File: src/rtl/ahb_apb_pkg.sv
// Shared constants and types for the AHB-to-APB bridge.
// Transfer/response encodings, default address map, error FSM states.
package ahb_apb_pkg;

    localparam logic [1:0] HTRANS_IDLE   = 2'b00;
    localparam logic [1:0] HTRANS_BUSY   = 2'b01;
    localparam logic [1:0] HTRANS_NONSEQ = 2'b10;
    localparam logic [1:0] HTRANS_SEQ    = 2'b11;

    localparam logic [1:0] HRESP_OKAY  = 2'b00;
    localparam logic [1:0] HRESP_ERROR = 2'b01;

    localparam logic [31:0] DEF_BASE_ADDR = 32'h8000_0000;
    localparam int          DEF_SLOT_BITS = 26;
    localparam int          DEF_NUM_SLOTS = 3;

    typedef enum logic [1:0] {
        ST_IDLE = 2'b00,
        ST_ERR1 = 2'b01,
        ST_ERR2 = 2'b10
    } err_state_e;

endpackage

File: src/rtl/ahb_slave_if.sv
// AHB-side front end of the AHB-to-APB bridge: address/data pipeline,
// transfer qualification, slot decode and two-cycle ERROR response.
module ahb_slave_if
    import ahb_apb_pkg::*;
#(
    parameter logic [31:0] BASE_ADDR = DEF_BASE_ADDR,
    parameter int          SLOT_BITS = DEF_SLOT_BITS,
    parameter int          NUM_SLOTS = DEF_NUM_SLOTS
) (
    input  logic                 Hclk,
    input  logic                 Hresetn,
    input  logic                 Hwrite,
    input  logic                 Hreadyin,
    input  logic [1:0]           Htrans,
    input  logic [31:0]          Haddr,
    input  logic [31:0]          Hwdata,
    input  logic [31:0]          Prdata,
    output logic [31:0]          Hrdata,
    output logic                 valid,
    output logic [31:0]          Haddr1,
    output logic [31:0]          Haddr2,
    output logic [31:0]          Hwdata1,
    output logic [31:0]          Hwdata2,
    output logic                 Hwritereg,
    output logic                 Hwritereg1,
    output logic [NUM_SLOTS-1:0] tempselx,
    output logic [1:0]           Hresp,
    output logic                 Hready_err,
    output logic [3:0]           err_cnt
);

    localparam logic [32:0] WIN = 33'(NUM_SLOTS) << SLOT_BITS;

    // 33-bit offset: addresses below the base wrap to a huge value.
    function automatic logic [NUM_SLOTS-1:0] slot_dec(input logic [32:0] off);
        logic [NUM_SLOTS-1:0] dec;
        dec = '0;
        for (int k = 0; k < NUM_SLOTS; k++) begin
            dec[k] = (off < WIN) && ((off[31:0] >> SLOT_BITS) == 32'(k));
        end
        return dec;
    endfunction

    err_state_e  r_state;
    logic [32:0] w_off;
    logic        w_in_win;
    logic        w_active;

    assign w_off    = {1'b0, Haddr} - {1'b0, BASE_ADDR};
    assign w_in_win = (w_off < WIN);
    assign w_active = Hreadyin && Htrans[1];
    assign valid    = w_active && w_in_win && (r_state == ST_IDLE);
    assign tempselx = slot_dec(w_off);
    assign Hrdata   = Prdata;

    always_ff @(posedge Hclk or negedge Hresetn) begin
        if (!Hresetn) begin
            Haddr1     <= '0;
            Haddr2     <= '0;
            Hwdata1    <= '0;
            Hwdata2    <= '0;
            Hwritereg  <= 1'b0;
            Hwritereg1 <= 1'b0;
            r_state    <= ST_IDLE;
            Hresp      <= HRESP_OKAY;
            Hready_err <= 1'b1;
            err_cnt    <= '0;
        end else begin
            Haddr1     <= Haddr;
            Haddr2     <= Haddr1;
            Hwdata1    <= Hwdata;
            Hwdata2    <= Hwdata1;
            Hwritereg  <= Hwrite;
            Hwritereg1 <= Hwritereg;
            case (r_state)
                ST_IDLE: begin
                    if (w_active && !w_in_win) begin
                        r_state    <= ST_ERR1;
                        Hresp      <= HRESP_ERROR;
                        Hready_err <= 1'b0;
                        if (err_cnt != 4'hF) err_cnt <= err_cnt + 4'd1;
                    end
                end
                ST_ERR1: begin
                    r_state    <= ST_ERR2;
                    Hresp      <= HRESP_ERROR;
                    Hready_err <= 1'b1;
                end
                ST_ERR2: begin
                    r_state    <= ST_IDLE;
                    Hresp      <= HRESP_OKAY;
                    Hready_err <= 1'b1;
                end
                default: begin
                    r_state    <= ST_IDLE;
                    Hresp      <= HRESP_OKAY;
                    Hready_err <= 1'b1;
                end
            endcase
        end
    end

endmodule

File: config.mk
export PLATFORM = ihp-sg13g2
export DESIGN_NAME = ahb_slave_if
export DESIGN_NICKNAME = d
export VERILOG_FILES = /design/src/rtl/ahb_apb_pkg.sv /design/src/rtl/ahb_slave_if.sv
export SDC_FILE = /design/constraint.sdc
export NUM_CORES = 1
export LEC_CHECK = 0
export BUFFER_PORTS_ARGS = -buffer_cell sg13g2_buf_2
export CORE_ASPECT_RATIO = 1.2
export CORE_UTILIZATION = 39
export CTS_CLUSTER_DIAMETER = 120
export DETAILED_ROUTE_END_ITERATION = 10
export GPL_TIMING_DRIVEN = 0
export HOLD_SLACK_MARGIN = 0.06
export PLACE_DENSITY_LB_ADDON = 0.05
export SKIP_LAST_GASP = 1
export SLEW_MARGIN = 20
export SYNTH_ARGS = -nofsm -noshare
export SYNTH_HDL_FRONTEND = slang
export SYNTH_SLANG_ARGS = --single-unit
File: constraint.sdc
create_clock -name Hclk -period 0.9 [get_ports Hclk]
set_input_delay 0.18 -clock Hclk [delete_from_list [all_inputs] [get_ports Hclk]]
set_output_delay 0.18 -clock Hclk [all_outputs]
set_load 0.01 [all_outputs]
# Word level (Yosys, flattened, before mapping)
# Index checks and enable logic that the tools add are counted.
# word_totals
regBits,139
inputBits,102
out_inout_bits,173
wordCells,34
# op_classes
add_sub_neg,2
magnitude_cmp,1
n_eq_ne,5
mux,5
n_reduce_logical,11
# ops
op,n
$lt 33x28->1 const B,1
$sub 32x32->33 const B,1
$logic_not 32->1,1
$pmux 2 s2,2
$logic_and 1x1->1,7
$eq 6x1->1 const B,1
$eq 6x2->1 const B,1
$add 4x1->4 const B,1
$ne 4x4->1 const B,1
$reduce_and 3->1,1
$eq 2x1->1 const B,1
$logic_not 2->1,1
$mux 1,2
$mux 2,1
$ne 2x1->1 const B,1
$logic_not 1->1,1

# Logic depth before layout (Yosys ltp)
# Gate-level depths: netlist of the first run.
# depth
ltp_word,6
ltp_mapped,4
depth_no_buf,4

# Worst setup path before layout of the first run
# No wires, ideal clock.
# synth_timing
path_kind,register to register
startpoint,register r_state[0]
endpoint,register err_cnt[2]
setup_ps,122
t_arrival_ps,710
t_required_ps,778
path_slack_ps,68
path_stages_with_launch,5
n_path_buf,0
synth_period_minus_slack_ps,832
cell_sequence,dfrbpq_1 -> nor2_1 -> and3_1 -> and4_1 -> mux2_1
# synth_between
elab_chain_len,2
# synth_rtl
element,line,text
start: declaration,ahb_slave_if.sv:44,err_state_e r_state;
start signal: assignment,ahb_slave_if.sv:64,r_state <= ST_IDLE;
start signal: assignment,ahb_slave_if.sv:78,r_state <= ST_ERR1;
start signal: assignment,ahb_slave_if.sv:85,r_state <= ST_ERR2;
$logic_not 2->1,ahb_slave_if.sv:75,case (r_state)
$reduce_and 3->1 (no line),--,
end signal: assignment,ahb_slave_if.sv:81,if (err_cnt != 4'hF) err_cnt <= err_cnt + 4'd1;
end: declaration,ahb_slave_if.sv:29,output logic [3:0] err_cnt
# No other way between the ends.
# A chain may end at the register's enable or synchronous reset.

# Worst setup path after layout of the first run
# layout_timing
startpoint,register r_state[0]
endpoint,output port valid
# layout_between
elab_chain_len,2
# layout_rtl
element,line,text
$logic_not 2->1,ahb_slave_if.sv:52,assign valid = w_active && w_in_win && (r_state == ST_IDLE);
$logic_and 1x1->1,ahb_slave_if.sv:52,
end: declaration,ahb_slave_if.sv:19,"output logic valid,"
# No other way between the ends.

==> metrics.json, run 1 <==
{
  "postRouteWirelength_um": 18350,
  "die_h_um": 185.1,
  "layout_commonest_cell": "buf_2",
  "yosys-top-cells-area": "dfrbpq_1 (92%), buf_1 (3.3%), mux2_1 (0.74%), nand2_1 (0.50%), inv_1 (0.37%)",
  "pins_over_their_fanout_limit": 1,
  "critical_path.endpoint_type": "primary output",
  "place.gp.congestion": 0.5917,
  "synth-warning-count": 1,
  "detail_route.drc_violations": 0,
  "layout-drive-gt1-share_pct": 50.67,
  "cts.path.max_buffers": 3,
  "synth_area_per_cell_um2": 35.72,
  "finalNonFillerCells": 598,
  "finalWorstSetupSlack_ps": -214.6,
  "drt_pass1_iterations": 4,
  "static-leakage-power_nw": 506.6,
  "vdd_drop_max_v": 0.01278,
  "clock_insertion_delay_at_the_later_pin_of_the_skew_report_ps": 360,
  "cts.sinks": 138,
  "placed_cells_incl_taps": 469,
  "fin_worst_skew_ps": 5.082,
  "root_buffer": "buf_8",
  "drt-metal2-wl_um": 10860,
  "slew_headroom_pct": 88.94,
  "final_report_max_slew_violation_count": 0,
  "detailed_place.area_um2": 9674,
  "worstPathRequired_ps": 720,
  "first_global_vias": 3072,
  "cell_area_power_density_nw_per_um2": 1376,
  "drt_iter0_markers": 83,
  "ioPinCount": 275,
  "timing.critical_path.from_type": "flip-flop",
  "cts_made_buffers": 49,
  "synthesis.nets": 307,
  "global_route.usage.total_pct": 8.139,
  "io_buffers": 240,
  "period_minus_slack_ps": 1115,
  "cp_data_arrival_time_ps": 930,
  "global_route_wire_length_before_repair_um": 25560,
  "synth_top_cell_area_share_pct": 92.32,
  "finalSetupViolations": 4,
  "metal4RoutedLength_um": 114,
  "coreArea_um2": 18400,
  "ant_nets": 0,
  "cts_tree": "done",
  "grt-ovfl-total": 0,
  "insertedDiodeCount": 0,
  "run_status": "finished, violations left",
  "cts.htree.levels": 5,
  "final_core_util_pct": 67.62,
  "synth_cell_type_count": 18,
  "ys_ff_latch": 138,
  "std_cell_rows": 39,
  "rsz0062_at_grt": "yes",
  "hold_slack_ps": 160.9,
  "maxClockFrequency_mhz": 897.2,
  "mappedNetlistArea_um2": 7323,
  "timing.final.crit_share_pct": 123.8,
  "fillers": 792,
  "synthFlopType": "dfrbpq_1",
  "die_x_um": 160.1,
  "most-common-layout-cells": "buf_2 (242), dfrbpq_1 (133), dlygate4sd3_1 (67)",
  "initial_utilization_pct": 39.80,
  "well_tap_count": 0,
  "place_hpwl_um": 13930,
  "grt_antenna_before_repair": 0,
  "hp-class": "input pin to flip-flop",
  "violations": "fanout limit, setup timing",
  "worstSetupPathType": "flip-flop to primary output",
  "detailroute.via_count": 2805,
  "grt_max_degree": 17,
  "final_cell_area_um2": 12440,
  "critPathMaxFanout": 2,
  "via_per_inst": 4.691,
  "area.growth.synth_to_final_pct": 69.90,
  "synth_area_leader_cell": "dfrbpq_1",
  "final_nets": 692,
  "detail_route.wl_per_cell_um": 30.69,
  "post-place-ws_ps": -507.5,
  "clk_slew_on_worst_s_h_paths_ps": 30,
  "dieArea_um2": 29630,
  "max_cap_violations": 0,
  "transition_time_at_the_pin_with_the_least_slew_margin_ps": 277.2,
  "fin_setup_tns_ps": -400.9,
  "post_layout_total_power_mw": 17.12,
  "metal3_length_um": 7379,
  "postSynthCellCount": 205,
  "timing.final.hold_violations": 0,
  "seq_area_frac_synth_pct": 92.32
}
-- layer usage --
metal / share of wire, % / GRT usage, %
Metal5: 0 / 0
Metal2: 59 / 22.17
Metal4: 0.62 / 0
Metal3: 40 / 11.75
-- cell type report --
type | instances | area [um2] | area share, %
inverters | 5 | 27.22 | 0.2188
clock inverters | 10 | 54.43 | 0.4375
clock buffers | 49 | 1504 | 12.09
plain buffers | 33 | 239.5 | 1.925
multi-input cells | 28 | 313.9 | 2.523
tie cells | 1 | 7.258 | 0.05833
flip-flops and latches | 138 | 6770 | 54.41
repair buffers | 334 | 3525 | 28.34
-- worst max-delay path, stage by stage, from the launching register on --
cell,delay [ps]
dfrbpq_2,180
nor2_2,60
and3_1,120
nor2b_1,100
buf_2,110
-- Yosys cell counts, drive strengths merged, types with 2 or more instances --
cell and number:
nor2 3, nand3 2, inv 5, dfrbpq 138
nor3 3, mux2 3, buf 33, nor2b 2
nand2 5, and3 2, and2 2, a21oi 2
-- cell families after synthesis --
family	after synthesis	share of synthesized area (%)
DFF	138	92.32
muxes	3	0.7433
buffers and inverters	38	3.642
AOI/OAI and AO/OA	3	0.4212
and+or+nand+nor	22	2.775
other	1	0.09911
-- state kept, by name, summed over array words and instances, names as in the netlist --
register / count
Hwritereg1: 1
Hwdata2: 32
r_state: 2
Hwritereg: 1
Hwdata1: 32
Hresp: 1
Haddr2: 32
Haddr1: 32
Hready_err: 1
err_cnt: 4
-- where the power goes --
| group | switching [mW] | internal, mW |
|---|---|---|
| sequential | 0.122 | 8.55 |
| combinational | 0.452 | 0.594 |
| clock | 2.11 | 5.29 |
-- worst paths after layout --
kind	from	endpoint	slack, ps	cells after the start
max in group asynchronous	Hresetn	Hwdata1[23]	140	5
worst max-delay path	r_state[0]	valid	-210	4
worst max register to register	r_state[0]	err_cnt[2]	50	5
min in group asynchronous	Hresetn	Hwdata2[14]	330	3
worst min register to register	Haddr1[16]	Haddr2[16]	200	0
worst min-delay path	Htrans[1]	r_state[0]	160	4
-- timing repair --
action / 4_1_cts / 5_1_grt
endpoints found under the setup margin: 10 / 18
pin swaps: 3 / 5
hold endpoints to repair: 67 / 0
hold buffers: 67 / 0
setup buffers: 6 / 1
gates resized for setup: 5 / 11
Power figures use the tool's default switching activity.
==> inputs of run 2 (changes only) <==
- ABC_AREA: not set -> 1
==> run 2 against run 1 <==
- the flow still finishes with violations (fanout limit, setup timing)
- via count rose by 0.71%
- first-iteration DRC count rose by 49%
- count of clock-buffer cells in the layout unchanged
- sequential cell count did not move
- non-clock buffer count down 2
- clock power grew 0.5%
- synthesized cell count is 4.9% higher
- critical path depth is the same
- global-route usage up 0.090 points
- register-to-register slack gained 40 ps
- worst setup slack better by 18 ps
- highest routed layer unchanged
==> metrics.json, run 2 <==
{
  "run_status": "finished, violations left",
  "die_x": {"value": 160.6, "unit": "um", "change": "+0.34%"},
  "synthFlopType": "dfrbpq_1",
  "yosys-top-cells-area": "dfrbpq_1 (92%), buf_1 (3.2%), nand2_1 (1.4%), nor2_2 (0.44%), nand2b_2 (0.39%)",
  "seq_area_frac_synth": {"value": 91.53, "unit": "%", "change": "-0.79 points"},
  "timing.final.crit_share": {"value": 121.8, "unit": "%", "change": "-2.0 points"},
  "global_route_wire_length_before_repair": {"value": 26090, "unit": "um", "change": "+2.1%"},
  "metal3_length": {"value": 8323, "unit": "um", "change": "+13%"},
  "synth_top_cell_area_share": {"value": 91.53, "unit": "%", "change": "-0.79 points"},
  "synth_area_per_cell": {"value": 34.36, "unit": "um2", "change": "-3.8%"},
  "timing.critical_path.from_type": "flip-flop",
  "worstSetupPathType": "flip-flop to primary output",
  "layout-drive-gt1-share": {"value": 50.83, "unit": "%", "change": "+0.16 points"},
  "mappedNetlistArea": {"value": 7386, "unit": "um2", "change": "+0.87%"},
  "max_cap_violations": {"value": 0, "change": "unchanged"},
  "well_tap_count": {"value": 0, "change": "unchanged"},
  "postSynthCellCount": {"value": 215, "change": "+4.9%"},
  "ys_ff_latch": {"value": 138, "change": "unchanged"},
  "via_per_inst": {"value": 4.662, "change": "-0.62%"},
  "static-leakage-power": {"value": 512.5, "unit": "nW", "change": "+1.2%"},
  "critPathMaxFanout": {"value": 2, "change": "unchanged"},
  "slew_headroom": {"value": 90.71, "unit": "%", "change": "+1.8 points"},
  "first_global_vias": {"value": 3249, "change": "+5.8%"},
  "dr.max_layer_used": "Metal4",
  "cell_area_power_density": {"value": 1378, "unit": "nW/um2", "change": "+0.10%"},
  "pins_over_their_fanout_limit": {"value": 1, "change": "unchanged"},
  "maxClockFrequency": {"value": 912.0, "unit": "MHz", "change": "+1.7%"},
  "synthTopCellsByCount": "dfrbpq_1 (138), buf_1 (33), nand2_1 (14)",
  "transition_time_at_the_pin_with_the_least_slew_margin": {"value": 232.9, "unit": "ps", "change": "-44.33 ps"},
  "most-common-layout-cells": "buf_2 (243), dfrbpq_1 (134), dlygate4sd3_1 (65)",
  "violations": "fanout limit, setup timing",
  "hold_slack": {"value": 107.6, "unit": "ps", "change": "-53.39 ps"},
  "synth-warning-count": {"value": 1, "change": "unchanged"},
  "final_core_util": {"value": 67.12, "unit": "%", "change": "-0.50 points"},
  "drt_pass1_iterations": {"value": 4, "change": "unchanged"},
  "place_hpwl": {"value": 13810, "unit": "um", "change": "-0.83%"},
  "synthesis.nets": {"value": 317, "change": "+3.3%"},
  "ant_nets": {"value": 0, "change": "unchanged"},
  "cts.path.max_buffers": {"value": 3, "change": "unchanged"},
  "period_minus_slack": {"value": 1096, "unit": "ps", "change": "-18.16 ps"},
  "synth_area_leader_cell": "dfrbpq_1",
  "fillers": {"value": 807, "change": "+1.9%"},
  "grt_max_degree": {"value": 17, "change": "unchanged"},
  "setup.reg_to_reg.worst_slack": {"value": 90, "unit": "ps", "change": "+40 ps"},
  "vdd_drop_max": {"value": 0.02775, "unit": "V", "change": "+120%"},
  "timing.final.hold_violations": {"value": 0, "change": "unchanged"},
  "die_h": {"value": 185.8, "unit": "um", "change": "+0.35%"},
  "post_layout_total_power": {"value": 17.08, "unit": "mW", "change": "-0.26%"},
  "final_nets": {"value": 700, "change": "+1.2%"},
  "cp_data_arrival_time": {"value": 920, "unit": "ps", "change": "about the same"},
  "detail_route.drc_violations": {"value": 0, "change": "unchanged"},
  "grt_antenna_before_repair": {"value": 0, "change": "unchanged"},
  "grt-ovfl-total": {"value": 0, "change": "unchanged"},
  "metal4RoutedLength": {"value": 95, "unit": "um", "change": "-17%"},
  "area.growth.synth_to_final_pct": 67.82,
  "cts.htree.levels": {"value": 5, "change": "unchanged"},
  "drt-metal2-wl": {"value": 9802, "unit": "um", "change": "-9.7%"},
  "cts_made_buffers": {"value": 49, "change": "unchanged"},
  "insertedDiodeCount": {"value": 0, "change": "unchanged"},
  "root_buffer": "buf_8",
  "std_cell_rows": {"value": 39, "change": "unchanged"},
  "drt_iter0_markers": {"value": 124, "change": "+49%"},
  "rsz0062_at_grt": "yes",
  "hp-class": "input pin to flip-flop",
  "synth_cell_type_count": {"value": 19, "change": "+1"},
  "clk_slew_on_worst_s_h_paths": {"value": 30, "unit": "ps", "change": "about the same"},
  "cts.sinks": {"value": 138, "change": "unchanged"},
  "layout_commonest_cell": "buf_2",
  "critical_path.endpoint_type": "primary output",
  "postRouteWirelength": {"value": 18220, "unit": "um", "change": "-0.72%"},
  "final_report_max_slew_violation_count": {"value": 0, "change": "unchanged"},
  "dieArea": {"value": 29840, "unit": "um2", "change": "+0.69%"},
  "global_route.usage.total": {"value": 8.228, "unit": "%", "change": "+0.090 points"},
  "initial_utilization": {"value": 39.99, "unit": "%", "change": "+0.19 points"},
  "detailroute.via_count": {"value": 2825, "change": "+0.71%"},
  "coreArea": {"value": 18470, "unit": "um2", "change": "+0.38%"},
  "place.gp.congestion": {"value": 0.6505, "change": "+9.9%"},
  "detail_route.wl_per_cell": {"value": 30.07, "unit": "um", "change": "-2.0%"},
  "fin_setup_tns": {"value": -196.5, "unit": "ps", "change": "+204.5 ps"},
  "clock_insertion_delay_at_the_later_pin_of_the_skew_report": {"value": 360, "unit": "ps", "change": "about the same"},
  "finalWorstSetupSlack": {"value": -196.5, "unit": "ps", "change": "+18.16 ps"},
  "fin_worst_skew": {"value": 5.674, "unit": "ps", "change": "+0.5923 ps"},
  "io_buffers": {"value": 240, "change": "unchanged"},
  "ioPinCount": {"value": 275, "change": "unchanged"},
  "cts_tree": "done",
  "finalSetupViolations": {"value": 1, "change": "-3"},
  "worstPathRequired": {"value": 720, "unit": "ps", "change": "about the same"},
  "yosys.cell_count.top_type": "dfrbpq_1",
  "post-place-ws": {"value": -498.8, "unit": "ps", "change": "+8.635 ps"}
}
-- run 2: area by class of cell --
type	instances	area, um2	share of cell area, %
Sequential cell	138	6768	54.60
Timing Repair Buffer	332	3440	27.75
Clock buffer	49	1504	12.13
Multi-Input combinational cell	36	335.7	2.708
Buffer	33	239.5	1.932
Clock inverter	10	54.43	0.4391
Inverter	7	47.17	0.3806
Tie cell	1	7.258	0.05855
-- run 2: kinds of logic after synthesis --
| family | Yosys count | synth area share [%] |
|---|---|---|
| other | 1 | 0.09826 |
| AOI/OAI and AO/OA | 2 | 0.2456 |
| and+or+nand+nor | 32 | 3.857 |
| DFF | 138 | 91.53 |
| buffers and inverters | 40 | 3.881 |
| xor gates and xnor gates | 2 | 0.3930 |
-- run 2: worst max-delay path, stage by stage (launching register included) --
cell	delay (ps)
dfrbpq_2	180
nand2b_2	110
nor2_2	60
nor2b_2	110
buf_2	100
-- run 2: repair_timing --
action	CTS	global route
hold buffers	65	0
setup buffers	3	1
setup endpoints to repair	11	18
hold endpoints to repair	65	0
pin swaps	1	1
gates resized for setup	6	2
-- run 2: final timing paths --
kind | to | cells after the start | from
worst max-delay path | valid | 4 | r_state[1]
worst min-delay path | Hresp[0] | 4 | Hreadyin
worst max register to register | err_cnt[0] | 7 | r_state[1]
worst min register to register | Hwdata2[12] | 0 | Hwdata1[12]
max in group asynchronous | Haddr2[0] | 5 | Hresetn
min in group asynchronous | Haddr2[9] | 2 | Hresetn
-- run 2: metal layers --
layer,vias up,GRT usage (%)
Metal5,-,0
Metal4,0,0
Metal3,16,13.26
Metal2,1266,20.56
Metal1,1543,-
-- run 2: stage by stage --
step                      std cells  area [um2]
after CTS                       606       12390
after global placement          455        9564
after detailed placement        479        9738
after floorplan                 215        7386
after global routing            606       12400
final                           606       12400
-- run 2: report_power, final --
group	internal, mW	switching (mW)
Clock	5.29	2.15
Sequential	8.52	0.113
Combinational	0.561	0.437
Total	14.4	2.70
==> inputs of run 3 (changes only) <==
==> constraint.sdc (replaced) <==
create_clock -name Hclk -period 0.9 [get_ports Hclk]
set_input_delay 0.09 -clock Hclk [delete_from_list [all_inputs] [get_ports Hclk]]
set_output_delay 0.09 -clock Hclk [all_outputs]
set_load 0.01 [all_outputs]
==> run 3 against run 2 <==
- the flow still finishes with violations (fanout limit, setup timing)
- total power barely moved
- highest routed layer unchanged
- largest cell class unchanged
- final cell count up 0.33%
- via count rose by 0.92%
- die area is the same
- sequential share of layout area fell by 0.13 points
- worst setup slack gained 92 ps
==> metrics.json, run 3 (synthesis gave the netlist of run 2 again) <==
{
  "place_hpwl": {"value": 13810, "unit": "um", "change": "unchanged"},
  "ant_nets": {"value": 0, "change": "unchanged"},
  "first_global_vias": {"value": 3253, "change": "+0.12%"},
  "post-place-ws": {"value": -408.8, "unit": "ps", "change": "+90.00 ps"},
  "postRouteWirelength": {"value": 18310, "unit": "um", "change": "+0.47%"},
  "critPathMaxFanout": {"value": 2, "change": "unchanged"},
  "finalWorstSetupSlack": {"value": -104.1, "unit": "ps", "change": "+92.40 ps"},
  "layout_commonest_cell": "buf_2",
  "power.share.switching": {"value": 15.82, "unit": "%", "change": "about the same"},
  "cts_made_buffers": {"value": 49, "change": "unchanged"},
  "coreArea": {"value": 18470, "unit": "um2", "change": "unchanged"},
  "static-leakage-power": {"value": 511.7, "unit": "nW", "change": "-0.16%"},
  "final_cell_area": {"value": 12420, "unit": "um2", "change": "+0.18%"},
  "grt-ovfl-total": {"value": 0, "change": "unchanged"},
  "worst_r2r_startpoint": "r_state[1]",
  "timing.final.hold_violations": {"value": 0, "change": "unchanged"},
  "global_route_wire_length_before_repair": {"value": 26120, "unit": "um", "change": "+0.14%"},
  "worstPathRequired": {"value": 810, "unit": "ps", "change": "+90 ps"},
  "most-common-layout-cells": "buf_2 (242), dfrbpq_1 (136), dlygate4sd3_1 (66)",
  "slew_headroom": {"value": 90.71, "unit": "%", "change": "about the same"},
  "place.gp.congestion": {"value": 0.6505, "change": "unchanged"},
  "maxClockFrequency": {"value": 996.0, "unit": "MHz", "change": "+9.2%"},
  "root_buffer": "buf_8",
  "metal4RoutedLength": {"value": 67, "unit": "um", "change": "-29%"},
  "std_cell_rows": {"value": 39, "change": "unchanged"},
  "via_per_inst": {"value": 4.689, "change": "+0.59%"},
  "vdd_drop_max": {"value": 0.02775, "unit": "V", "change": "about the same"},
  "critical_path.endpoint_type": "primary output",
  "cts.sinks": {"value": 138, "change": "unchanged"},
  "transition_time_at_the_pin_with_the_least_slew_margin": {"value": 233.0, "unit": "ps", "change": "+0.06104 ps"},
  "rsz0062_at_grt": "yes",
  "fin_worst_skew": {"value": 5.674, "unit": "ps", "change": "-0.0001400 ps"},
  "worst_r2r_endpoint": "err_cnt[0]",
  "dieArea": {"value": 29840, "unit": "um2", "change": "unchanged"},
  "hp-class": "input pin to flip-flop",
  "setup.reg_to_reg.worst_slack": {"value": 70, "unit": "ps", "change": "-20 ps"},
  "hold_path_end": "r_state[0]",
  "die_h": {"value": 185.8, "unit": "um", "change": "unchanged"},
  "cts_tree": "done",
  "cts.path.max_buffers": {"value": 3, "change": "unchanged"},
  "cts.htree.levels": {"value": 5, "change": "unchanged"},
  "metal3_length": {"value": 8337, "unit": "um", "change": "+0.17%"},
  "holdPathStages": {"value": 5, "change": "+1"},
  "global_route.usage.total": {"value": 8.242, "unit": "%", "change": "+0.013 points"},
  "insertedDiodeCount": {"value": 0, "change": "unchanged"},
  "cell_area_power_density": {"value": 1375, "unit": "nW/um2", "change": "-0.21%"},
  "period_minus_slack": {"value": 1004, "unit": "ps", "change": "-92.40 ps"},
  "drt_iter0_markers": {"value": 124, "change": "unchanged"},
  "finalSetupViolations": {"value": 1, "change": "unchanged"},
  "ioPinCount": {"value": 275, "change": "unchanged"},
  "proportion_of_power_drawn_by_combinational_gates": {"value": 5.9, "unit": "%", "change": "about the same"},
  "hold_path_startpoint": "Haddr[30]",
  "well_tap_count": {"value": 0, "change": "unchanged"},
  "timing.critical_path.from_type": "flip-flop",
  "violations": "fanout limit, setup timing",
  "clk_slew_on_worst_s_h_paths": {"value": 20, "unit": "ps", "change": "about the same"},
  "drt_pass1_iterations": {"value": 4, "change": "unchanged"},
  "max_cap_violations": {"value": 0, "change": "unchanged"},
  "seq_power_share": {"value": 50.6, "unit": "%", "change": "about the same"},
  "detailroute.via_count": {"value": 2851, "change": "+0.92%"},
  "run_status": "finished, violations left",
  "power.net_switching": {"value": 2.701, "unit": "mW", "change": "about the same"},
  "internal_power": {"value": 14.37, "unit": "mW", "change": "about the same"},
  "detailed_place.area": {"value": 9738, "unit": "um2", "change": "unchanged"},
  "r2r.worst_path.cells": {"value": 7, "change": "unchanged"},
  "worstSetupPathType": "flip-flop to primary output",
  "area.growth.synth_to_final_pct": 68.12,
  "layout-drive-gt1-share": {"value": 50.33, "unit": "%", "change": "-0.50 points"},
  "grt_max_degree": {"value": 17, "change": "unchanged"},
  "drt-metal2-wl": {"value": 9902, "unit": "um", "change": "+1.0%"},
  "detail_route.drc_violations": {"value": 0, "change": "unchanged"},
  "clock_power_share": {"value": 43.6, "unit": "%", "change": "about the same"},
  "cp_data_arrival_time": {"value": 910, "unit": "ps", "change": "about the same"},
  "timing.final.crit_share": {"value": 111.6, "unit": "%", "change": "-10 points"},
  "final_nets": {"value": 702, "change": "+0.29%"},
  "die_x": {"value": 160.6, "unit": "um", "change": "unchanged"},
  "detail_route.wl_per_cell": {"value": 30.11, "unit": "um", "change": "+0.14%"},
  "io_buffers": {"value": 240, "change": "unchanged"},
  "clock_insertion_delay_at_the_later_pin_of_the_skew_report": {"value": 360, "unit": "ps", "change": "about the same"},
  "grt_antenna_before_repair": {"value": 0, "change": "unchanged"},
  "initial_utilization": {"value": 39.99, "unit": "%", "change": "unchanged"},
  "final_report_max_slew_violation_count": {"value": 0, "change": "unchanged"},
  "pins_over_their_fanout_limit": {"value": 1, "change": "unchanged"}
}
-- run 3: area by class of cell --
| type | count | area, um2 |
|---|---|---|
| Clock inverter | 10 | 54.43 |
| Buffer | 33 | 239.5 |
| Clock buffer | 49 | 1504 |
| Multi-Input combinational cell | 36 | 339.3 |
| Sequential cell | 138 | 6764 |
| Timing Repair Buffer | 334 | 3462 |
| Fill cell | 805 | 6051 |
| Tie cell | 1 | 7.258 |
| Inverter | 7 | 47.17 |
-- run 3: power by group through the flow --
| stage | clock network (mW) | logic, mW | registers [mW] |
|---|---|---|---|
| final | 7.44 | 1.00 | 8.63 |
| after global routing | 7.84 | 1.09 | 8.66 |
| after CTS | 7.52 | 1.02 | 8.63 |
| after detailed placement | 0 | 0.830 | 8.68 |
| after global placement | 0 | 0.798 | 8.70 |
| after floorplan | 0 | 0.165 | 8.75 |
-- run 3: how the worst max path moves through the flow --
stage                          start    endpoint  slack, ps  cells after the start
after floorplan           err_cnt[0]  err_cnt[1]        170                      6
after global placement       Hresetn  Hwdata1[9]      -1050                      1
after detailed placement     Hresetn   Haddr1[8]       -410                      6
after CTS                 r_state[1]       valid       -130                      4
after global routing      r_state[1]       valid       -170                      4
final                     r_state[1]       valid       -100                      4
-- run 3: timing repair --
action / in CTS / in global routing
hold endpoints to repair: 68 / 0
resized for setup: 3 / 3
pin swaps: 1 / 1
setup buffers: 3 / 1
hold buffers: 66 / 0
setup endpoints to repair: 9 / 12
-- run 3: layer usage --
| metal | share of wire, % | global-route usage (%) | vias up |
|---|---|---|---|
| Metal5 | 0 | 0 | - |
| Metal1 | - | - | 1548 |
| Metal4 | 0.37 | 0 | 0 |
| Metal2 | 54 | 20.61 | 1285 |
| Metal3 | 46 | 13.27 | 18 |
-- run 3: worst max-delay path, cell delays in order (launching register included) --
cell	delay [ps]
dfrbpq_2	180
nand2b_2	110
nor2_2	60
nor2b_2	110
buf_2	100
-- run 3: metrics by stage --
| step | utilization, % | TNS [ps] | hold slack (ps) | instances | total power [mW] |
|---|---|---|---|---|---|
| finish | 67.24 | -104.1 | 101.0 | 608 | 17.07 |
| CTS | 67.16 | -133.9 | 73.98 | 607 | 17.17 |
| detailed placement | 52.73 | -12520 | 181.0 | 479 | 9.505 |
| global route | 67.24 | -165.6 | 104.0 | 608 | 17.59 |
| floorplan | - | 0 | 122.2 | 215 | 8.911 |
| global placement | 51.78 | -139910 | 180.7 | 455 | 9.498 |
